**src/rtl/mem_lsu_pkg.sv**
```systemverilog
// Shared opcodes, bus constants and FSM encoding for the MEM-stage load/store unit.
package mem_lsu_pkg;

  localparam int unsigned AluOpW   = 8;
  localparam int unsigned RegW     = 32;
  localparam int unsigned RegAddrW = 5;

  localparam logic [AluOpW-1:0] ExeLbOp  = 8'b1110_0000;
  localparam logic [AluOpW-1:0] ExeLbuOp = 8'b1110_0100;
  localparam logic [AluOpW-1:0] ExeLhOp  = 8'b1110_0001;
  localparam logic [AluOpW-1:0] ExeLhuOp = 8'b1110_0101;
  localparam logic [AluOpW-1:0] ExeLwOp  = 8'b1110_0011;
  localparam logic [AluOpW-1:0] ExeSbOp  = 8'b1110_1000;
  localparam logic [AluOpW-1:0] ExeShOp  = 8'b1110_1001;
  localparam logic [AluOpW-1:0] ExeSwOp  = 8'b1110_1011;

  localparam logic [RegW-1:0]     ZeroWord     = '0;
  localparam logic [RegAddrW-1:0] NopRegAddr   = '0;
  localparam logic                WriteDisable = 1'b0;

  typedef enum logic [1:0] {
    LsuIdle = 2'd0,
    LsuBus  = 2'd1,
    LsuDone = 2'd2
  } lsu_state_e;

endpackage

```
**src/rtl/mem_lsu_lane.sv**
```systemverilog
// Big-endian lane logic: byte enables, store replication, load extraction and extension.
module mem_lsu_lane
  import mem_lsu_pkg::*;
(
  input  logic [AluOpW-1:0] aluop,
  input  logic [1:0]        addr_lo,
  input  logic [RegW-1:0]   store_src,
  input  logic [RegW-1:0]   load_src,
  output logic              is_mem,
  output logic              is_load,
  output logic              misaligned,
  output logic [3:0]        sel,
  output logic [RegW-1:0]   store_data,
  output logic [RegW-1:0]   load_data
);

  logic [7:0]  byte_lane;
  logic [3:0]  byte_sel;
  logic [15:0] half_lane;
  logic [3:0]  half_sel;

  // Address 0 is the most significant byte of the bus word.
  always_comb begin
    byte_lane = '0;
    byte_sel  = '0;
    unique case (addr_lo)
      2'b00: begin byte_lane = load_src[31:24]; byte_sel = 4'b1000; end
      2'b01: begin byte_lane = load_src[23:16]; byte_sel = 4'b0100; end
      2'b10: begin byte_lane = load_src[15:8];  byte_sel = 4'b0010; end
      2'b11: begin byte_lane = load_src[7:0];   byte_sel = 4'b0001; end
    endcase
  end

  assign half_lane = addr_lo[1] ? load_src[15:0] : load_src[31:16];
  assign half_sel  = addr_lo[1] ? 4'b0011 : 4'b1100;

  always_comb begin
    is_mem     = 1'b0;
    is_load    = 1'b0;
    misaligned = 1'b0;
    sel        = '0;
    store_data = '0;
    load_data  = '0;
    case (aluop)
      ExeLbOp: begin
        is_mem    = 1'b1;
        is_load   = 1'b1;
        sel       = byte_sel;
        load_data = {{24{byte_lane[7]}}, byte_lane};
      end
      ExeLbuOp: begin
        is_mem    = 1'b1;
        is_load   = 1'b1;
        sel       = byte_sel;
        load_data = {24'b0, byte_lane};
      end
      ExeLhOp: begin
        is_mem     = 1'b1;
        is_load    = 1'b1;
        misaligned = addr_lo[0];
        sel        = half_sel;
        load_data  = {{16{half_lane[15]}}, half_lane};
      end
      ExeLhuOp: begin
        is_mem     = 1'b1;
        is_load    = 1'b1;
        misaligned = addr_lo[0];
        sel        = half_sel;
        load_data  = {16'b0, half_lane};
      end
      ExeLwOp: begin
        is_mem     = 1'b1;
        is_load    = 1'b1;
        misaligned = |addr_lo;
        sel        = 4'b1111;
        load_data  = load_src;
      end
      ExeSbOp: begin
        is_mem     = 1'b1;
        sel        = byte_sel;
        store_data = {4{store_src[7:0]}};
      end
      ExeShOp: begin
        is_mem     = 1'b1;
        misaligned = addr_lo[0];
        sel        = half_sel;
        store_data = {2{store_src[15:0]}};
      end
      ExeSwOp: begin
        is_mem     = 1'b1;
        misaligned = |addr_lo;
        sel        = 4'b1111;
        store_data = store_src;
      end
      default: ;
    endcase
  end

endmodule

```
**src/rtl/mem_lsu.sv**
```systemverilog
// MEM-stage load/store unit: stalls the pipeline around a req/ack data-RAM transaction.
// Optional MEM_TIMEOUT_EN aborts a bus cycle after TIMEOUT cycles without ack.
module mem_lsu
  import mem_lsu_pkg::*;
#(
  parameter int unsigned TIMEOUT = 16
) (
  input  logic                clk,
  input  logic                rst,
  input  logic [RegW-1:0]     wdata_i,
  input  logic [RegAddrW-1:0] waddr_i,
  input  logic                we_i,
  input  logic [AluOpW-1:0]   aluop_i,
  input  logic [RegW-1:0]     mem_addr_i,
  input  logic [RegW-1:0]     reg2_i,
  input  logic [RegW-1:0]     ram_data_i,
  input  logic                ram_ack_i,
  output logic [RegW-1:0]     ram_addr_o,
  output logic [RegW-1:0]     ram_data_o,
  output logic [3:0]          ram_sel_o,
  output logic                ram_we_o,
  output logic                ram_ce_o,
  output logic [RegW-1:0]     wb_wdata_o,
  output logic [RegAddrW-1:0] wb_waddr_o,
  output logic                wb_we_o,
  output logic                stallreq_o,
  output logic                misalign_o,
  output logic                bus_err_o
);

  lsu_state_e state_q, state_d;

  logic [RegW-1:0] ram_addr_q, ram_addr_d;
  logic [RegW-1:0] ram_data_q, ram_data_d;
  logic [3:0]      ram_sel_q, ram_sel_d;
  logic            ram_we_q, ram_we_d;
  logic            ram_ce_q, ram_ce_d;
  logic [RegW-1:0] rdata_q, rdata_d;

  logic            lane_is_mem;
  logic            lane_is_load;
  logic            lane_misaligned;
  logic [3:0]      lane_sel;
  logic [RegW-1:0] lane_store;
  logic [RegW-1:0] lane_load;

  logic            timeout_hit;
  logic            bus_fail;

  mem_lsu_lane u_lane (
    .aluop      (aluop_i),
    .addr_lo    (mem_addr_i[1:0]),
    .store_src  (reg2_i),
    .load_src   (rdata_q),
    .is_mem     (lane_is_mem),
    .is_load    (lane_is_load),
    .misaligned (lane_misaligned),
    .sel        (lane_sel),
    .store_data (lane_store),
    .load_data  (lane_load)
  );

`ifdef MEM_TIMEOUT_EN
  localparam int unsigned CntW = $clog2(TIMEOUT + 1);

  logic [CntW-1:0] cnt_q;
  logic            bus_err_q;

  assign timeout_hit = (state_q == LsuBus) && !ram_ack_i && (cnt_q == CntW'(TIMEOUT - 1));

  // DONE always lasts one cycle, so the error flag doubles as the one-cycle pulse.
  always_ff @(posedge clk) begin
    if (rst) begin
      cnt_q     <= '0;
      bus_err_q <= 1'b0;
    end else begin
      cnt_q     <= (state_q == LsuBus) ? cnt_q + CntW'(1) : '0;
      bus_err_q <= timeout_hit;
    end
  end

  assign bus_fail  = bus_err_q;
  assign bus_err_o = bus_err_q;
`else
  logic [31:0] unused_timeout;
  assign unused_timeout = TIMEOUT;
  assign timeout_hit    = 1'b0;
  assign bus_fail       = 1'b0;
  assign bus_err_o      = 1'b0;
`endif

  always_comb begin
    state_d    = state_q;
    ram_addr_d = ram_addr_q;
    ram_data_d = ram_data_q;
    ram_sel_d  = ram_sel_q;
    ram_we_d   = ram_we_q;
    ram_ce_d   = ram_ce_q;
    rdata_d    = rdata_q;
    wb_we_o    = WriteDisable;
    wb_waddr_o = waddr_i;
    wb_wdata_o = wdata_i;
    stallreq_o = 1'b0;
    misalign_o = 1'b0;

    unique case (state_q)
      LsuIdle: begin
        if (!lane_is_mem) begin
          wb_we_o = we_i;
        end else if (lane_misaligned) begin
          misalign_o = 1'b1;
        end else begin
          stallreq_o = 1'b1;
          ram_addr_d = {mem_addr_i[RegW-1:2], 2'b00};
          ram_sel_d  = lane_sel;
          ram_data_d = lane_store;
          ram_we_d   = !lane_is_load;
          ram_ce_d   = 1'b1;
          state_d    = LsuBus;
        end
      end
      LsuBus: begin
        stallreq_o = 1'b1;
        if (ram_ack_i) begin
          rdata_d  = ram_data_i;
          ram_ce_d = 1'b0;
          ram_we_d = 1'b0;
          state_d  = LsuDone;
        end else if (timeout_hit) begin
          rdata_d  = ZeroWord;
          ram_ce_d = 1'b0;
          ram_we_d = 1'b0;
          state_d  = LsuDone;
        end
      end
      LsuDone: begin
        if (lane_is_load && !bus_fail) begin
          wb_we_o    = we_i;
          wb_wdata_o = lane_load;
        end
        state_d = LsuIdle;
      end
      default: state_d = LsuIdle;
    endcase

    if (rst) begin
      wb_we_o    = WriteDisable;
      wb_waddr_o = NopRegAddr;
      wb_wdata_o = ZeroWord;
      stallreq_o = 1'b0;
      misalign_o = 1'b0;
    end
  end

  always_ff @(posedge clk) begin
    if (rst) begin
      state_q    <= LsuIdle;
      ram_addr_q <= ZeroWord;
      ram_data_q <= ZeroWord;
      ram_sel_q  <= '0;
      ram_we_q   <= 1'b0;
      ram_ce_q   <= 1'b0;
      rdata_q    <= ZeroWord;
    end else begin
      state_q    <= state_d;
      ram_addr_q <= ram_addr_d;
      ram_data_q <= ram_data_d;
      ram_sel_q  <= ram_sel_d;
      ram_we_q   <= ram_we_d;
      ram_ce_q   <= ram_ce_d;
      rdata_q    <= rdata_d;
    end
  end

  assign ram_addr_o = ram_addr_q;
  assign ram_data_o = ram_data_q;
  assign ram_sel_o  = ram_sel_q;
  assign ram_we_o   = ram_we_q;
  assign ram_ce_o   = ram_ce_q;

endmodule

```
**config.mk**
```make
export PLATFORM = asap7
export DESIGN_NAME = mem_lsu
export DESIGN_NICKNAME = d
export VERILOG_FILES = /design/src/rtl/mem_lsu_pkg.sv /design/src/rtl/mem_lsu_lane.sv /design/src/rtl/mem_lsu.sv
export SDC_FILE = /design/constraint.sdc
export NUM_CORES = 1
export LEC_CHECK = 0
export ABC_AREA = 0
export BUFFER_PORTS_ARGS = -buffer_cell BUFx2_ASAP7_75t_R
export CELL_PAD_IN_SITES_DETAIL_PLACEMENT = 0
export CELL_PAD_IN_SITES_GLOBAL_PLACEMENT = 2
export CORE_ASPECT_RATIO = 1.25
export CORE_UTILIZATION = 28
export CORNER = BC
export DETAILED_ROUTE_END_ITERATION = 10
export PLACE_DENSITY_LB_ADDON = 0.1
export SYNTH_ARGS = -nofsm -noshare
export SYNTH_HDL_FRONTEND = slang
export SYNTH_SLANG_ARGS = --single-unit
```
**constraint.sdc**
```tcl
# times in ps, capacitances in fF
create_clock -name clk -period 190 [get_ports clk]
set_input_delay 28.5 -clock clk [delete_from_list [all_inputs] [get_ports clk]]
set_output_delay 28.5 -clock clk [all_outputs]
set_load 1 [all_outputs]
```
**asap7_excerpts/config.mk**
```make
# Excerpt of asap7/config.mk
# The design's config.mk overrides what is set with ?=.
export DONT_USE_CELLS          = *x1p*_ASAP7* *xp*_ASAP7*
export DONT_USE_CELLS          += SDF* ICG*
export IO_PLACER_H             ?= M4
export IO_PLACER_V             ?= M5
export PLACE_DENSITY ?= 0.60
export MIN_ROUTING_LAYER       ?= M2
export MIN_CLK_ROUTING_LAYER   ?= M4
export MAX_ROUTING_LAYER       ?= M7
```
**asap7_excerpts/tech.lef**
```lef
# Excerpt of asap7/lef/asap7_tech_1x_201209.lef
LAYER M1
  TYPE ROUTING ;
  DIRECTION VERTICAL ;
  PITCH 0.036 ;
  WIDTH 0.018 ;
END M1
LAYER M2
  TYPE ROUTING ;
  DIRECTION HORIZONTAL ;
  WIDTH 0.018 ;
  PITCH 0.045 0.036 ;
END M2
LAYER M3
  TYPE ROUTING ;
  DIRECTION VERTICAL ;
  PITCH 0.036 ;
  WIDTH 0.018 ;
END M3
LAYER M4
  TYPE ROUTING ;
  DIRECTION HORIZONTAL ;
  PITCH 0.048 ;
  WIDTH 0.024 ;
END M4
LAYER M5
  TYPE ROUTING ;
  DIRECTION VERTICAL ;
  PITCH 0.048 ;
  WIDTH 0.024 ;
END M5
LAYER M6
  TYPE ROUTING ;
  DIRECTION HORIZONTAL ;
  PITCH 0.064 ;
  WIDTH 0.032 ;
END M6
LAYER M7
  TYPE ROUTING ;
  DIRECTION VERTICAL ;
  PITCH 0.064 ;
  WIDTH 0.032 ;
  TYPE ROUTING ;
  DIRECTION VERTICAL ;
END M7
# Excerpt of asap7/lef/asap7sc7p5t_28_R_1x_220121a.lef
SITE asap7sc7p5t
  CLASS CORE ;
  SIZE 0.054 BY 0.270 ;
END asap7sc7p5t
```
**asap7_excerpts/setRC.tcl**
```tcl
# Excerpt of asap7/setRC.tcl
# Resistance in kohm and capacitance in fF, per um of wire. Final timing uses extracted values instead.
set_layer_rc -layer M2 -resistance 4.62311E-02 -capacitance 1.84542E-01
set_layer_rc -layer M3 -resistance 3.63251E-02 -capacitance 1.53955E-01
set_layer_rc -layer M4 -resistance 2.03083E-02 -capacitance 1.89434E-01
set_layer_rc -layer M5 -resistance 1.93005E-02 -capacitance 1.71593E-01
set_layer_rc -layer M6 -resistance 1.18619E-02 -capacitance 1.76146E-01
set_layer_rc -layer M7 -resistance 1.25311E-02 -capacitance 1.47030E-01
set_wire_rc -signal -resistance 3.23151E-02 -capacitance 1.73323E-01
set_wire_rc -clock -resistance 5.13971E-02 -capacitance 1.44549E-01
```
**asap7_excerpts/cells.lib**
```liberty
/* An excerpt, not the whole library; the values are those that the flow read. It holds, for a
   selection of cell families, the type with the most total area after synthesis (run 1). Some cells
   of the worst setup path after layout (run 1) are included. Some of that path's arcs have their
   delay table, with only the index points near the path's slews and loads. Where several tables fit
   an arc's edges, the slowest sets its delay; tables that set no delay on this path are left out.
   Units and nominal conditions, the same in each file, are given once. Other cells, attributes and
   tables are omitted. */
/* asap7/lib/NLDM/asap7sc7p5t_AO_RVT_FF_nldm_211120.lib.gz */
library (asap7sc7p5t_AO_RVT_FF_nldm_211120) {
  delay_model : table_lookup;
  capacitive_load_unit (1,ff);
  leakage_power_unit : "1pW";
  time_unit : "1ps";
  voltage_unit : "1V";
  input_threshold_pct_fall : 50;
  input_threshold_pct_rise : 50;
  nom_temperature : 0;
  nom_voltage : 0.77;
  output_threshold_pct_fall : 50;
  output_threshold_pct_rise : 50;
  slew_lower_threshold_pct_fall : 10;
  slew_lower_threshold_pct_rise : 10;
  slew_upper_threshold_pct_fall : 90;
  slew_upper_threshold_pct_rise : 90;
  operating_conditions (PVT_0P77V_0C) {
    process : 1;
    temperature : 0;
    voltage : 0.77;
  }
  lu_table_template (delay_template_7x7_x1) {
    variable_1 : input_net_transition;
    variable_2 : total_output_net_capacitance;
  }
  cell (AOI221x1_ASAP7_75t_R) {
    area : 0.20412;
    pin (Y) {
      direction : output;
      function : "(!A1 * !B1 * !C) + (!A1 * !B2 * !C) + (!A2 * !B1 * !C) + (!A2 * !B2 * !C)";
      timing () {
        related_pin : "B1";
        timing_sense : negative_unate;
        timing_type : combinational;
        when : "(A1 * !A2 * B2 * !C)";
        cell_fall (delay_template_7x7_x1) {
          index_1 ("10, 20");
          index_2 ("0.72, 1.44");
          values ( \
            "11.5881, 14.72", \
            "14.3985, 17.6587" \
          );
        }
      }
    }
    pin (A1) {
      direction : input;
      capacitance : 0.975663;
      rise_capacitance : 0.958602;
      fall_capacitance : 0.975663;
    }
    pin (A2) {
      direction : input;
      capacitance : 0.929709;
      rise_capacitance : 0.919729;
      fall_capacitance : 0.929709;
    }
    pin (B1) {
      direction : input;
      capacitance : 0.978058;
      rise_capacitance : 0.962469;
      fall_capacitance : 0.978058;
    }
    pin (B2) {
      direction : input;
      capacitance : 0.937198;
      rise_capacitance : 0.927948;
      fall_capacitance : 0.937198;
    }
    pin (C) {
      direction : input;
      capacitance : 0.953341;
      rise_capacitance : 0.953341;
      fall_capacitance : 0.952166;
    }
  }
}
/* asap7/lib/NLDM/asap7sc7p5t_INVBUF_RVT_FF_nldm_220122.lib.gz */
library (asap7sc7p5t_INVBUF_RVT_FF_nldm_211120) {
  lu_table_template (delay_template_7x7_x1) {
    variable_1 : input_net_transition;
    variable_2 : total_output_net_capacitance;
  }
  cell (BUFx2_ASAP7_75t_R) {
    area : 0.0729;
    leakage_power () {
      value : 86.9786;
    }
    pin (Y) {
      direction : output;
      function : "A";
    }
    pin (A) {
      direction : input;
      capacitance : 0.577042;
      rise_capacitance : 0.577042;
      fall_capacitance : 0.576706;
    }
  }
  cell (BUFx3_ASAP7_75t_R) {
    area : 0.08748;
    pin (Y) {
      direction : output;
      function : "A";
      timing () {
        related_pin : "A";
        timing_sense : positive_unate;
        timing_type : combinational;
        cell_fall (delay_template_7x7_x1) {
          index_1 ("10, 20, 40, 80");
          index_2 ("1.44, 2.88");
          values ( \
            "13.7892, 15.4008", \
            "16.8735, 18.4813", \
            "21.4569, 23.1935", \
            "27.9178, 29.7985" \
          );
        }
      }
    }
    pin (A) {
      direction : input;
      capacitance : 0.693513;
      rise_capacitance : 0.693366;
      fall_capacitance : 0.693513;
    }
  }
  cell (BUFx6f_ASAP7_75t_R) {
    area : 0.1458;
    pin (Y) {
      direction : output;
      function : "A";
      timing () {
        related_pin : "A";
        timing_sense : positive_unate;
        timing_type : combinational;
        cell_rise (delay_template_7x7_x1) {
          index_1 ("10, 20, 40");
          index_2 ("5.76, 11.52, 23.04");
          values ( \
            "14.4453, 17.3573, 22.7503", \
            "17.0001, 19.9247, 25.3504", \
            "20.5212, 23.5191, 28.9429" \
          );
        }
      }
    }
    pin (A) {
      direction : input;
      capacitance : 1.33316;
      rise_capacitance : 1.33316;
      fall_capacitance : 1.32962;
    }
  }
  cell (INVx1_ASAP7_75t_R) {
    area : 0.04374;
    leakage_power () {
      value : 32.6162;
    }
    pin (Y) {
      direction : output;
      function : "!A";
    }
    pin (A) {
      direction : input;
      capacitance : 0.683716;
      rise_capacitance : 0.683678;
      fall_capacitance : 0.683716;
    }
  }
  cell (INVx2_ASAP7_75t_R) {
    area : 0.05832;
    pin (Y) {
      direction : output;
      function : "!A";
      timing () {
        related_pin : "A";
        timing_sense : negative_unate;
        timing_type : combinational;
        cell_fall (delay_template_7x7_x1) {
          index_1 ("10, 20, 40");
          index_2 ("2.88, 5.76, 11.52");
          values ( \
            "7.70026, 11.1566, 17.8942", \
            "9.84565, 14.151, 21.0103", \
            "12.6278, 18.3764, 26.9845" \
          );
        }
      }
    }
    pin (A) {
      direction : input;
      capacitance : 1.32045;
      rise_capacitance : 1.31949;
      fall_capacitance : 1.32045;
    }
  }
}
/* asap7/lib/NLDM/asap7sc7p5t_OA_RVT_FF_nldm_211120.lib.gz */
library (asap7sc7p5t_OA_RVT_FF_nldm_211120) {
  lu_table_template (delay_template_7x7_x1) {
    variable_1 : input_net_transition;
    variable_2 : total_output_net_capacitance;
  }
  cell (OA211x2_ASAP7_75t_R) {
    area : 0.11664;
    leakage_power () {
      value : 109.87;
    }
    pin (Y) {
      direction : output;
      function : "(A1 * B * C) + (A2 * B * C)";
      timing () {
        related_pin : "A1";
        timing_sense : positive_unate;
        timing_type : combinational;
        cell_fall (delay_template_7x7_x1) {
          index_1 ("5, 10, 20, 40");
          index_2 ("1.44, 2.88, 5.76");
          values ( \
            "22.3442, 25.1284, 29.6738", \
            "23.382, 26.1797, 30.7215", \
            "25.5373, 28.3181, 32.8476", \
            "29.6306, 32.4652, 37.0322" \
          );
        }
      }
      timing () {
        related_pin : "A2";
        timing_sense : positive_unate;
        timing_type : combinational;
        cell_fall (delay_template_7x7_x1) {
          index_1 ("5, 10, 20");
          index_2 ("1.44, 2.88");
          values ( \
            "22.2619, 25.0591", \
            "23.5575, 26.3436", \
            "26.6167, 29.4031" \
          );
        }
      }
    }
    pin (A1) {
      direction : input;
      capacitance : 0.541166;
      rise_capacitance : 0.536639;
      fall_capacitance : 0.541166;
    }
    pin (A2) {
      direction : input;
      capacitance : 0.570419;
      rise_capacitance : 0.570067;
      fall_capacitance : 0.570419;
    }
    pin (B) {
      direction : input;
      capacitance : 0.437017;
      rise_capacitance : 0.437017;
      fall_capacitance : 0.430291;
    }
    pin (C) {
      direction : input;
      capacitance : 0.447261;
      rise_capacitance : 0.447261;
      fall_capacitance : 0.439142;
    }
  }
}
/* asap7/lib/NLDM/asap7sc7p5t_SIMPLE_RVT_FF_nldm_211120.lib.gz */
library (asap7sc7p5t_SIMPLE_RVT_FF_nldm_250407) {
  cell (OR3x1_ASAP7_75t_R) {
    area : 0.08748;
    cell_leakage_power : 72.8067;
    leakage_power () {
      value : 72.8067;
    }
    pin (Y) {
      direction : output;
      function : "(A) + (B) + (C)";
    }
    pin (A) {
      direction : input;
      capacitance : 0.653695;
      rise_capacitance : 0.653695;
      fall_capacitance : 0.652467;
    }
    pin (B) {
      direction : input;
      capacitance : 0.613187;
      rise_capacitance : 0.60146;
      fall_capacitance : 0.613187;
    }
    pin (C) {
      direction : input;
      capacitance : 0.646268;
      rise_capacitance : 0.633163;
      fall_capacitance : 0.646268;
    }
  }
}
/* asap7/lib/NLDM/asap7sc7p5t_SEQ_RVT_FF_nldm_220123.lib */
library (asap7sc7p5t_SEQ_RVT_FF_nldm_220123) {
  lu_table_template (delay_template_7x7) {
    variable_1 : input_net_transition;
    variable_2 : total_output_net_capacitance;
  }
  cell (DFFHQNx1_ASAP7_75t_R) {
    area : 0.2916;
    leakage_power () {
      value : 150.698;
    }
    pin (QN) {
      direction : output;
      function : "IQN";
      timing () {
        related_pin : "CLK";
        timing_sense : non_unate;
        timing_type : rising_edge;
        cell_rise (delay_template_7x7) {
          index_1 ("20, 40, 80");
          index_2 ("0.72, 1.44, 2.88");
          values ( \
            "37.8917, 41.225, 46.6707", \
            "41.5975, 44.9369, 50.3807", \
            "46.4214, 49.7606, 55.2055" \
          );
        }
      }
    }
    pin (CLK) {
      direction : input;
      capacitance : 0.52201;
      rise_capacitance : 0.517449;
      fall_capacitance : 0.52201;
    }
    pin (D) {
      direction : input;
      capacitance : 0.62135;
      rise_capacitance : 0.62135;
      fall_capacitance : 0.619256;
    }
    ff (IQN,IQNN) {
      clocked_on : "CLK";
      next_state : "!D";
    }
  }
}
```
## After elaboration in Yosys (flattened, before gate mapping)

Index checks and enable logic that the tools add are counted.

| word-level totals | value |
|---|---|
| output and inout port bits | 111 |
| register bits after elaboration | 102 |
| word-level logic and storage cells | 76 |
| bits of input ports | 145 |

| operators by class | value |
|---|---|
| equal/unequal tests | 16 |
| bitwise gates (word level) | 1 |
| multiplexer cells | 38 |
| reductions and logical operators | 14 |

Operators with widths:

| kind | count |
|---|---|
| 32-bit one-hot mux with 5 select lines | 1 |
| 32-bit 2-to-1 mux | 4 |
| 32-bit one-hot mux with 3 select lines | 1 |
| 8-bit == test, second input constant | 8 |
| 8-bit one-hot mux with 4 select lines | 1 |
| 1-bit 2-to-1 mux | 17 |
| 16-bit 2-to-1 mux | 1 |
| 4-bit one-hot mux with 4 select lines | 1 |
| 4-bit one-hot mux with 3 select lines | 1 |
| 1-bit one-hot mux with 2 select lines | 5 |
| 8-bit OR reduction | 1 |
| 2-bit == test, second input constant | 3 |
| 2-bit 2-to-1 mux | 3 |
| 2-bit != test, second input constant | 3 |
| 3-bit AND reduction | 2 |
| 3-bit OR reduction | 2 |
| 5-bit 2-to-1 mux | 1 |
| 5-bit OR reduction | 1 |
| 2-bit by 1-bit == test with 1-bit output, second input constant | 2 |
| 2-bit logical NOT | 2 |
| 4-bit 2-to-1 mux | 1 |
| 2-bit one-hot mux with 2 select lines | 1 |
| 4-bit AND reduction | 1 |
| 2-bit OR reduction | 2 |
| 4 further kinds | 4 |

## Depth between registers and ports, before layout

Gate-level depths: netlist (run 1).

| logic depth | value |
|---|---|
| word-level depth | 7 |
| mapped depth | 8 |
| mapped depth without buffers | 5 |

## By module

Synthesis (run 1) repeated with hierarchy kept, for this count alone.

| unflattened totals | value |
|---|---|
| cells, all modules | 752 |
| area, all modules | 88.369 um^2 |

Modules (own cells, without submodules):

| module | seq. area each (um^2) | area an instance (um^2) | cells each | times used |
|---|---|---|---|---|
| mem_lsu | 29.743 | 69.780 | 571 | 1 |
| mem_lsu_lane | 0.000 | 18.590 | 181 | 1 |

## Least setup slack after synthesis (run 1)

Ideal clock, no wire load.

| timing | value |
|---|---|
| path type | in2out |
| from | in aluop_i[0] |
| to | out wb_wdata_o[0] |
| path slack | -10.4 ps |
| required time | 161.5 ps |
| arrival | 171.9 ps |
| path buffers | 2 |
| cell stages on the path | 7 |
| cells stage by stage | BUFx6f -> AND2x2 -> AND5x2 -> BUFx6f -> AO32x1 -> AO221x1 -> OA211x2 |

| on the way | value |
|---|---|
| longest elaborated chain between the ends | 6 |
| elaborated cells between the ends (all ways) | 11 |
| those cells by class | eq/ne: 5; mux: 5; reduce/logical: 1 |

RTL lines:

| what | line | text |
|---|---|---|
| start, declared | mem_lsu.sv:13 | `input logic [AluOpW-1:0] aluop_i,` |
| 8-bit == test | mem_lsu_lane.sv:44 | `case (aluop)` |
| 5-bit OR reduction (no source line) | - |  |
| 1-bit 2-to-1 mux | mem_lsu_lane.sv:44 |  |
| 32-bit 2-to-1 mux * | mem_lsu.sv:137 | `if (lane_is_load && !bus_fail) begin` |
| 32-bit 2-to-1 mux * | mem_lsu.sv:106 | `unique case (state_q)` |
| 32-bit 2-to-1 mux * | mem_lsu.sv:146 | `if (rst) begin` |
| end, declared | mem_lsu.sv:23 | `output logic [RegW-1:0] wb_wdata_o,` |

Every way passes the cells marked *; elsewhere a longest branch is shown, timed or not.

## Final worst setup path (run 1)

| timing | value |
|---|---|
| from | reg rdata_q[23] |
| to | out wb_wdata_o[9] |

| on the way | value |
|---|---|
| longest elaborated chain between the ends | 5 |

RTL lines:

| what | line | text |
|---|---|---|
| start, declared | mem_lsu.sv:38 | `logic [RegW-1:0] rdata_q, rdata_d;` |
| start signal, assigned | mem_lsu.sv:163 | `rdata_q <= ZeroWord;` |
| start signal, assigned | mem_lsu.sv:171 | `rdata_q <= rdata_d;` |
| 8-bit one-hot mux with 4 select lines | mem_lsu_lane.sv:26 | `unique case (addr_lo)` |
| 32-bit one-hot mux with 5 select lines | mem_lsu_lane.sv:44 |  |
| 32-bit 2-to-1 mux | mem_lsu.sv:137 |  |
| 32-bit 2-to-1 mux | mem_lsu.sv:106 |  |
| 32-bit 2-to-1 mux | mem_lsu.sv:146 |  |

Every way passes these cells.

## The excerpt's cells in the synthesized netlist (run 1)

Instances and area:

| cell type | count | area of all instances (um^2) |
|---|---|---|
| DFFHQNx1 | 102 | 29.743 |
| OA211x2 | 107 | 12.480 |
| INVx1 | 97 | 4.243 |
| OR3x1 | 39 | 3.412 |
| BUFx2 | 46 | 3.353 |
| AOI221x1 | 8 | 1.633 |
| BUFx3 | 13 | 1.137 |
| BUFx6f | 6 | 0.875 |
| INVx2 | 1 | 0.058 |
| types not in the excerpt (28) | 281 | 29.976 |
| all cells | 700 | 86.911 |

## Worst setup path after layout (run 1), arc by arc

Extracted parasitics: loads include the wires, and delays are computed at the effective capacitance, not at the whole load.

| launch | value |
|---|---|
| path type | reg2out |
| clock arrival at the launching flip-flop | 52.0 ps |

Arc by arc:

| cell type | arc | edge in and out | input wire delay (ps) | slew at the input (ps) | fanout | load capacitance (fF) | cell delay (ps) |
|---|---|---|---|---|---|---|---|
| DFFHQNx1 | CLK to QN | rise to rise | 0.0 | 22.7 | 2 | 2.60 | 46.0 |
| INVx2 | A to Y | rise to fall | 0.3 | 24.6 | 3 | 2.91 | 10.2 |
| OA211x2 | A1 to Y | fall to fall | 0.6 | 13.4 | 1 | 0.84 | 22.9 |
| OA211x2 | A2 to Y | fall to fall | 0.1 | 9.6 | 2 | 1.44 | 23.4 |
| BUFx3 | A to Y | fall to fall | 0.1 | 11.0 | 2 | 2.33 | 15.0 |
| AOI21x1 | A2 to Y | fall to rise | 0.1 | 7.4 | 1 | 1.48 | 10.1 |
| BUFx6f | A to Y | rise to rise | 0.1 | 16.3 | 8 | 8.58 | 16.8 |
| AOI221x1 | B1 to Y | rise to fall | 1.6 | 13.8 | 1 | 0.99 | 13.8 |
| BUFx3 | A to Y | fall to fall | 0.1 | 21.8 | 1 | 1.20 | 17.0 |

| at the end point | value |
|---|---|
| arrival | 230.5 ps |
| required time | 161.5 ps |
| path slack | -69.0 ps |

==> flow_summary_export.csv, run 1 <==
group,metric,value,unit
final_layout,nNetsFinal,1208,
place,dp_slack,-38.2,ps
routing,ant_nets,0,
synth,synth_most_common_cell,"OA211x2",
final_layout,fin_util,40.3,%
place,routabilityCongestion,0.548,
synth,yosysWarnings,1,
routing,wirelength_m2,1.06,mm
floorplanning,io_pins,256,
routing,firstDrtPassIters,6,
final_layout,stdcell_count,1212,
worst_setup_path,cp_max_fo,8,
cts,cts_max_path_buffers,2,
synth,synth.yosys.seq_area_share,34.2,%
floorplanning,start_util,28.5,%
cts,clk_latency,52,ps
timing,fin_crit,259,ps
timing,hold_ws,2.98,ps
routing,vias,8183,
global_route,grt_pass1_vias,8030,
synth,synthArstFlopShare,0,%
min_path,hold_path_class,"in2reg",
synth,yosys.area.top_type,"DFFHQNx1",
floorplanning,dieHeight,21.7,um
floorplanning,num_rows,72,
timing,fin_skew,3.51,ps
cts,root_buffer,"BUFx4",
status,outcome,"finished with violations",
worst_setup_path,r2r_start,"state_q[0]",
status,violations,"setup timing",
final_layout,drive_gt1_share,60.5,%
synth,synth_cell_type_count,37,
flow_run,max_cap_viol_count,0,
routing,drt_wl_total,2.95,mm
synth,yosysTopAreaCellShare,34.2,%
power_and_ir_drop,total_power,1.71,mW
routing,detail_route.iter0.violations,127,
synth,avgSynthCellArea,0.124,um^2
worst_setup_path,worst-path-buf-inv,4,
timing,fmax,3860,MHz
synth,synth_area_leaders,"DFFHQNx1 (34%), OA211x2 (14%), OA21x2 (5.3%)",
min_path,hold_start,"rst",
worst_setup_path,critPathKind,"reg2out",
cts,clkTransAtPathRegs,23,ps
routing,wl_per_cell,2.43,um
floorplanning,dieArea,385,um^2
timing,relSlewSlack,84.5,%
timing,hold_viol,0,
cts,cts_buffers,9,
worst_setup_path,critPathSlowestCell,"DFFHQNx1",
worst_setup_path,max_stage_delay,46,ps
worst_setup_path,worstPathCellList,"INVx2 > OA211x2 > OA211x2 > BUFx3 > AOI21x1 > BUFx6f > AOI221x1 > BUFx3",
floorplanning,core-area,305,um^2
global_route,grt_pass1_wl,4.39,mm
cts,clkSinkCount,102,
final_layout,n_fill_cell,1671,
cts,cts-htree-levels,3,
floorplanning,die_x,17.8,um
worst_setup_path,cp-end-kind,"output port",
place,placedCellCount,1135,
timing,rsz0062_at_grt,"true",
worst_setup_path,cp.required,162,ps
worst_setup_path,cp-start-kind,"flip-flop",
timing,setup_slack,-69.0,ps
timing,setup_viol,35,
power_and_ir_drop,leakage,88.2,nW
synth,synthCells,700,
routing,viasPerCell,6.75,
power_and_ir_drop,power_density,13900,nW/um^2
global_route,grt_max_degree,34,
synth,synth_flop_cell,"DFFHQNx1",
routing,wl_m4,224,um
cts,cts_tree,"done",
timing,period_share,136,%
worst_setup_path,critPathLaunch,"rdata_q[23]",
timing,slew_viol_final,0,
worst_setup_path,arrival,231,ps
global_route,grt_overflow,0,
worst_setup_path,cp_top_family,"compound AO/OA/AOI/OAI gates",
synth,ys_ff_latch,102,
final_layout,antenna_cells,0,
power_and_ir_drop,ir_drop,4.55,mV
synth,yosys-top-cells-count,"OA211x2 (107), DFFHQNx1 (102), INVx1 (97)",
final_layout,syn2layout_area_growth,41.5,%
timing,worst_slew_pin_slew,49.5,ps
place,port_buffers,252,
routing,drc,0,
place,hpwlAfterDp,2.33,mm
synth,synth_area,86.9,um^2
global_route,grt_usage,9.07,%
routing,wl_m3,1.48,mm
cell type report:
class | count | area (um^2) | share of cell area, %
multi-input cells | 432 | 47.6 | 38.7
well taps | 144 | 4.20 | 3.41
inverters | 98 | 4.36 | 3.54
tie cells | 3 | 0.131 | 0.107
flip-flops and latches | 102 | 29.7 | 24.2
clock buffers | 14 | 1.85 | 1.51
clock inverters | 2 | 0.423 | 0.344
repair buffers | 417 | 34.7 | 28.2
state kept, by name, summed over array words and instances, names as in the netlist:
name / count
ram_ce_o: 1
rdata_q: 32
ram_sel_o: 4
state_q: 2
ram_addr_o: 30
ram_we_o: 1
ram_data_o: 32
repair_timing:
action                                  4_1_cts  5_1_grt
endpoints found under the hold margin        40        0
resized for setup                            46        3
setup buffers                                14        3
endpoints found under the setup margin       35       40
pin swaps                                    15        5
hold buffers                                 41        0
cloned                                        3        1
where the power goes:
group	internal (mW)	total (mW)	switching, mW	leakage [nW]
sequential	0.824	0.832	0.00732	16.8
combinational	0.196	0.334	0.138	69.6
clock	0.254	0.549	0.295	1.72
per-layer routing:
metal | up-vias | global-route usage (%) | share of wire (%)
M4 | 168 | 3.09 | 7.6
M3 | 475 | 19.0 | 50
M2 | 4311 | 18.0 | 36
M1 | 3229 | - | -
M7 | - | 0 | 0
M5 | 0 | 4.04 | 6.4
M6 | 0 | 0 | 0
placed cells by master, fill, tap and decap left out, drive strengths merged, types with 8 or more instances in the layout:
| master | instances |
|---|---|
| BUF | 431 |
| OA211 | 107 |
| DFFHQN | 102 |
| INV | 99 |
| OA21 | 45 |
| OR3 | 39 |
| OAI21 | 38 |
| NAND2 | 38 |
| AO21 | 32 |
| AND2 | 30 |
| AND3 | 20 |
| AO32 | 15 |
| OR4 | 8 |
| AOI211 | 8 |
| AOI221 | 8 |
| AO221 | 8 |
cell families (layout without fill, tap and decap cells):
group	count (synthesis)	in the layout	share of synthesized area (%)
buf+inv	167	531	11.7
compound gates	277	278	37.6
flops	102	102	34.2
simple gates	153	154	16.4
other cells	1	3	0.0503
worst register-to-register path, stage by stage (launching register included):
cell and delay (ps):
DFFHQNx1 47, BUFx3 17, AND2x4 16, NAND3x2 9, BUFx3 18, BUFx3 19, BUFx4f 20, OAI21x1 10
OA211x2 21
path summary, 6_finish.rpt:
check / end / slack, ps / depth (start not counted)
setup / recovery: wb_wdata_o[9] / -69 / 8
hold / removal: state_q[1] / 3 / 3
setup reg to reg: ram_sel_o[3] / 6 / 8
hold reg to reg: ram_data_o[1] / 46 / 2
through the flow:
step           setup TNS, ps  cell area [um^2]
6_report               -2193               123
5_1_grt                -2521               123
4_1_cts                -2206               123
3_5_place_dp           -2945               115
3_3_place_gp           -2768               115
2_1_floorplan          -17.6              87.6
No activity file was read; power rests on OpenSTA's default activity.
==> run 2, diff against run 1 <==
--- a/config.mk
+++ b/config.mk
@@ -17,3 +17,4 @@
 export SYNTH_ARGS = -nofsm -noshare
 export SYNTH_HDL_FRONTEND = slang
 export SYNTH_SLANG_ARGS = --single-unit
+export TNS_END_PERCENT = 1
==> flow_summary_export.csv, run 2 (synthesized netlist as in run 1, its figures left out) <==
group,metric,value,unit
power_and_ir_drop,ir_drop,4.40,mV
timing,setup_slack,-61.2,ps
power_and_ir_drop,p_seq_share,48.8,%
worst_setup_path,critPathLaunch,"rdata_q[15]",
power_and_ir_drop,p_comb_share,18.9,%
worst_setup_path,critPathKind,"reg2out",
min_path,hold_start,"reg2_i[5]",
place,dp_slack,-31.9,ps
timing,setup_viol,35,
routing,drt_wl_total,2.91,mm
power_and_ir_drop,leakage,84.8,nW
final_layout,syn2layout_area_growth,38.1,%
power_and_ir_drop,netSwitchingFraction,26.1,%
cts,clkSinkCount,102,
cts,cts_max_path_buffers,2,
final_layout,final_common_cell,"BUFx2",
timing,final.setup.tns,-1918,ps
timing,rsz0062_at_grt,"true",
worst_setup_path,cp_max_fo,8,
cts,clkTransAtPathRegs,23,ps
routing,ant_nets,0,
global_route,grt_pass1_vias,7889,
floorplanning,io_pins,256,
timing,fin_crit,251,ps
timing,hold_viol,0,
place,hpwlAfterDp,2.33,mm
worst_setup_path,cp.required,162,ps
final_layout,nNetsFinal,1183,
final_layout,stdcell_count,1187,
cts,cts_buffers,9,
worst_setup_path,arrival,223,ps
routing,vias,8099,
cts,cts_tree,"done",
worst_setup_path,cp-start-kind,"flip-flop",
floorplanning,num_rows,72,
floorplanning,dieHeight,21.7,um
place,routabilityCongestion,0.562,
cts,cts-htree-levels,3,
timing,relSlewSlack,72.3,%
place,port_buffers,252,
flow_run,max_cap_viol_count,0,
final_layout,antenna_cells,0,
routing,viasPerCell,6.82,
routing,detail_route.iter0.violations,159,
final_layout,drive_gt1_share,59.5,%
timing,fmax,3980,MHz
routing,firstDrtPassIters,5,
floorplanning,dieArea,385,um^2
floorplanning,die_x,17.8,um
cts,root_buffer,"BUFx4",
floorplanning,start_util,28.5,%
floorplanning,core-area,305,um^2
global_route,grt_pass1_wl,4.35,mm
power_and_ir_drop,intPower,1.26,mW
place,place_area,114,um^2
timing,worst_slew_pin_slew,88.6,ps
routing,drc,0,
timing,period_share,132,%
place,placedCellCount,1130,
min_path,hold_path_class,"in2reg",
global_route,grt_max_degree,48,
worst_setup_path,cp_top_family,"compound AO/OA/AOI/OAI gates",
routing,wl_per_cell,2.45,um
final_layout,final_cell_mix,"BUFx2 (271), OA211x2 (107), DFFHQNx1 (102)",
final_layout,final_area,120,um^2
worst_setup_path,worst-path-buf-inv,1,
timing,fin_skew,2.87,ps
worst_setup_path,max_stage_delay,44,ps
worst_setup_path,cp-end-kind,"output port",
power_and_ir_drop,clockPowerShare,32.4,%
worst_setup_path,critPathSlowestCell,"DFFHQNx1",
global_route,grt_overflow,0,
global_route,grt_usage,8.97,%
timing,slew_viol_final,0,
power_and_ir_drop,power_density,14200,nW/um^2
status,outcome,"finished with violations",
worst_setup_path,r2r_start,"state_q[1]",
power_and_ir_drop,p_switching,0.446,mW
worst_setup_path,worstPathCellList,"NAND2x1 > OA211x2 > OA211x2 > OA21x2 > OA21x2 > BUFx2",
status,violations,"setup timing",
power_and_ir_drop,total_power,1.71,mW
cts,clk_latency,50,ps
[run 2: cell count changes in the layout (fill, tap and decap cells not counted), sizes merged]
cell,previous run,this run
BUF,431,405
AO211,2,1
OA21,45,46
INV,99,102
CKINVDC,1,0
OR2,6,5
[run 2: routing by layer]
metal | up-vias | track usage (%) | part of all wire, % | routed length (um)
M7 | - | 0 | 0 | 0
M5 | 0 | 3.55 | 5.5 | 161
M6 | 0 | 0 | 0 | 0
M4 | 143 | 2.60 | 7.0 | 203
M3 | 483 | 19.2 | 51 | 1490
M1 | 3177 | - | - | -
M2 | 4296 | 18.1 | 36 | 1060
[run 2: power by group through the flow]
stage,clock network (mW),registers (mW),logic [mW]
global placement,0,0.865,0.299
detailed placement,0,0.865,0.301
global route,0.586,0.833,0.338
CTS,0.564,0.832,0.324
floorplan,0,0.865,0.162
finish,0.552,0.832,0.322
[run 2: final cells by class]
| cell class | instances | area (um^2) |
|---|---|---|
| clock inverter | 4 | 0.408 |
| timing repair buffer | 393 | 32.1 |
| multi-input combinational | 431 | 47.3 |
| fill | 1617 | 185 |
| tie | 3 | 0.131 |
| inverter | 98 | 4.37 |
| tap | 144 | 4.20 |
| sequential | 102 | 29.7 |
| clock buffer | 12 | 1.71 |
[run 2: worst paths after layout]
path,end,slack (ps),cells past startpoint
worst max-delay path,wb_wdata_o[17],-61,6
worst min-delay path,ram_data_o[5],3,3
worst max register to register,ram_data_o[26],11,6
worst min register to register,ram_data_o[2],47,2
[run 2: worst register-to-register path, stage by stage, from the launching register on]
cell      delay (ps)
DFFHQNx1          41
BUFx3             18
AND2x4            17
NAND3x2           17
BUFx6f            23
OR2x6             28
OA211x2           29
[run 2: per-stage QoR]
step                util, %  hold WS [ps]
floorplan                 -          31.1
global placement       37.4          45.7
detailed placement     37.4          46.0
CTS                    39.3         0.342
global route           39.3         0.376
finish                 39.3          3.22
[run 2: what timing repair did]
action / in CTS / in global routing
setup buffers: 0 / 0
endpoints found under the hold margin: 40 / 0
resized for setup: 24 / 4
hold buffers: 40 / 0
pin swaps: 12 / 5
setup endpoints to repair: 35 / 35
cloned: 1 / 0
==> run 3, diff against run 2 <==
--- a/config.mk
+++ b/config.mk
@@ -9,11 +9,12 @@
 export BUFFER_PORTS_ARGS = -buffer_cell BUFx2_ASAP7_75t_R
 export CELL_PAD_IN_SITES_DETAIL_PLACEMENT = 0
 export CELL_PAD_IN_SITES_GLOBAL_PLACEMENT = 2
-export CORE_ASPECT_RATIO = 1.25
+export CORE_ASPECT_RATIO = 0.7
 export CORE_UTILIZATION = 28
 export CORNER = BC
 export DETAILED_ROUTE_END_ITERATION = 10
 export PLACE_DENSITY_LB_ADDON = 0.1
+export SLEW_MARGIN = 20
 export SYNTH_ARGS = -nofsm -noshare
 export SYNTH_HDL_FRONTEND = slang
 export SYNTH_SLANG_ARGS = --single-unit
==> flow_summary_export.csv, run 3 (synthesized netlist as in run 1, its figures left out) <==
group,metric,value,unit
worst_setup_path,max_stage_delay,44,ps
worst_setup_path,cp-end-kind,"output port",
final_layout,antenna_cells,0,
floorplanning,io_pins,256,
final_layout,multi_input_area,47.3,um^2
final_layout,stdcell_count,1166,
global_route,grt_overflow,0,
timing,rsz0062_at_grt,"true",
routing,drc,0,
worst_setup_path,cp_max_fo,8,
timing,fin_skew,3.15,ps
worst_setup_path,worstPathCellList,"NAND2x1 > OA211x2 > OA211x2 > AOI21x1 > BUFx6f > AOI221x1 > BUFx3",
timing,hold_viol,0,
worst_setup_path,arrival,224,ps
global_route,grt_pass1_vias,7969,
routing,vias,8422,
global_route,grt_max_degree,49,
floorplanning,dieHeight,16.7,um
cts,cts_tree,"done",
status,violations,"setup timing",
cts,cts_buffers,9,
power_and_ir_drop,power_density,14100,nW/um^2
global_route,grt_usage,9.12,%
floorplanning,core-area,306,um^2
worst_setup_path,cp.required,162,ps
timing,worst_slew_pin_slew,57.3,ps
cts,clkTransAtPathRegs,23,ps
floorplanning,die_x,23.1,um
final_layout,syn2layout_area_growth,38.4,%
timing,slew_viol_final,0,
place,port_buffers,252,
timing,period_share,133,%
final_layout,nNetsFinal,1198,
routing,wl_per_cell,2.55,um
cts,postCtsSetupRepairBufs,0,
global_route,grt_pass1_wl,4.40,mm
final_layout,final_common_cell,"BUFx2",
timing,relSlewSlack,82.1,%
cts,clk_latency,51,ps
final_layout,n_fill_cell,1606,
timing,setup_slack,-62.7,ps
worst_setup_path,r2r_start,"state_q[1]",
worst_setup_path,cpMostUsedCell,"OA211x2",
place,hpwlAfterDp,2.38,mm
power_and_ir_drop,ir_drop,4.50,mV
final_layout,final_cell_mix,"BUFx2 (274), OA211x2 (107), BUFx3 (102), DFFHQNx1 (102), INVx1 (95)",
routing,firstDrtPassIters,4,
floorplanning,dieArea,386,um^2
cts,clkSinkCount,102,
cts,root_buffer,"BUFx4",
power_and_ir_drop,total_power,1.70,mW
timing,fin_crit,253,ps
power_and_ir_drop,leakage,86.5,nW
final_layout,drive_gt1_share,59.9,%
final_layout,regArea,29.7,um^2
routing,detail_route.iter0.violations,179,
worst_setup_path,critPathKind,"reg2out",
worst_setup_path,critPathSlowestCell,"DFFHQNx1",
cts,cts_max_path_buffers,2,
cts,cts-htree-levels,3,
timing,fmax,3960,MHz
worst_setup_path,critPathLaunch,"rdata_q[15]",
routing,ant_nets,0,
worst_setup_path,cp-start-kind,"flip-flop",
floorplanning,num_rows,54,
min_path,hold_path_class,"in2reg",
routing,viasPerCell,7.22,
min_path,hold_start,"reg2_i[1]",
routing,drt_wl_total,2.98,mm
place,routabilityCongestion,0.571,
flow_run,max_cap_viol_count,0,
floorplanning,start_util,28.4,%
place,placedCellCount,1107,
timing,final.setup.tns,-2023,ps
status,outcome,"finished with violations",
timing,setup_viol,35,
final_layout,fin_util,39.3,%
==> run 3: changes by cell type in the layout (fill, tap and decap cells not counted), sizes merged <==
cell / change
BUF: +16
INV: -1
==> run 3: worst max-delay path, delay by kind of cell, from the launching register on <==
kind | cells | cell delay [ps]
buf+inv | 2 | 36
simple gates | 1 | 9
compound gates | 4 | 81
flops | 1 | 44
==> run 3: worst paths after layout <==
kind	to	slack, ps	cells past startpoint
worst min register to register	ram_data_o[0]	46	2
worst max-delay path	wb_wdata_o[10]	-63	7
worst max register to register	ram_data_o[26]	8	6
worst min-delay path	ram_data_o[1]	4	3
==> run 3: metal layers <==
layer	GRT usage, %	wire length, um
M2	22.9	1320
M3	14.8	1160
M4	4.26	321
M5	3.23	172
M6	0	0
M7	0	0
==> run 3: metrics by stage <==
step	hold slack (ps)	setup WS (ps)	instance area (um^2)
2_1_floorplan	31.1	-4.09	87.5
3_3_place_gp	45.6	-30.3	115
3_5_place_dp	45.7	-32.3	115
4_1_cts	0.289	-67.3	120
5_1_grt	0.100	-72.4	120
6_report	3.72	-62.7	120
==> run 3: what timing repair did <==
action / 4_1_cts / 5_1_grt
cloned: 1 / 0
pin swaps: 14 / 10
gates resized for setup: 17 / 8
hold buffers: 40 / 2
hold endpoints to repair: 40 / 2
setup endpoints to repair: 35 / 40
==> run 3: area by class of cell <==
cell class              count  share of cell area (%)
multi-input cells         431                    39.3
repair buffers            408                    27.9
flip-flops and latches    102                    24.7
inverters                  98                    3.60
well taps                 108                    2.62
clock buffers              13                    1.48
clock inverters             3                   0.218
tie cells                   3                   0.109
==> run 3: where the power goes <==
group          switching (mW)  leakage (nW)  internal [mW]  total, mW
clock                   0.292          1.70          0.249      0.541
sequential            0.00743          16.8          0.824      0.832
combinational           0.138          68.0          0.191      0.329
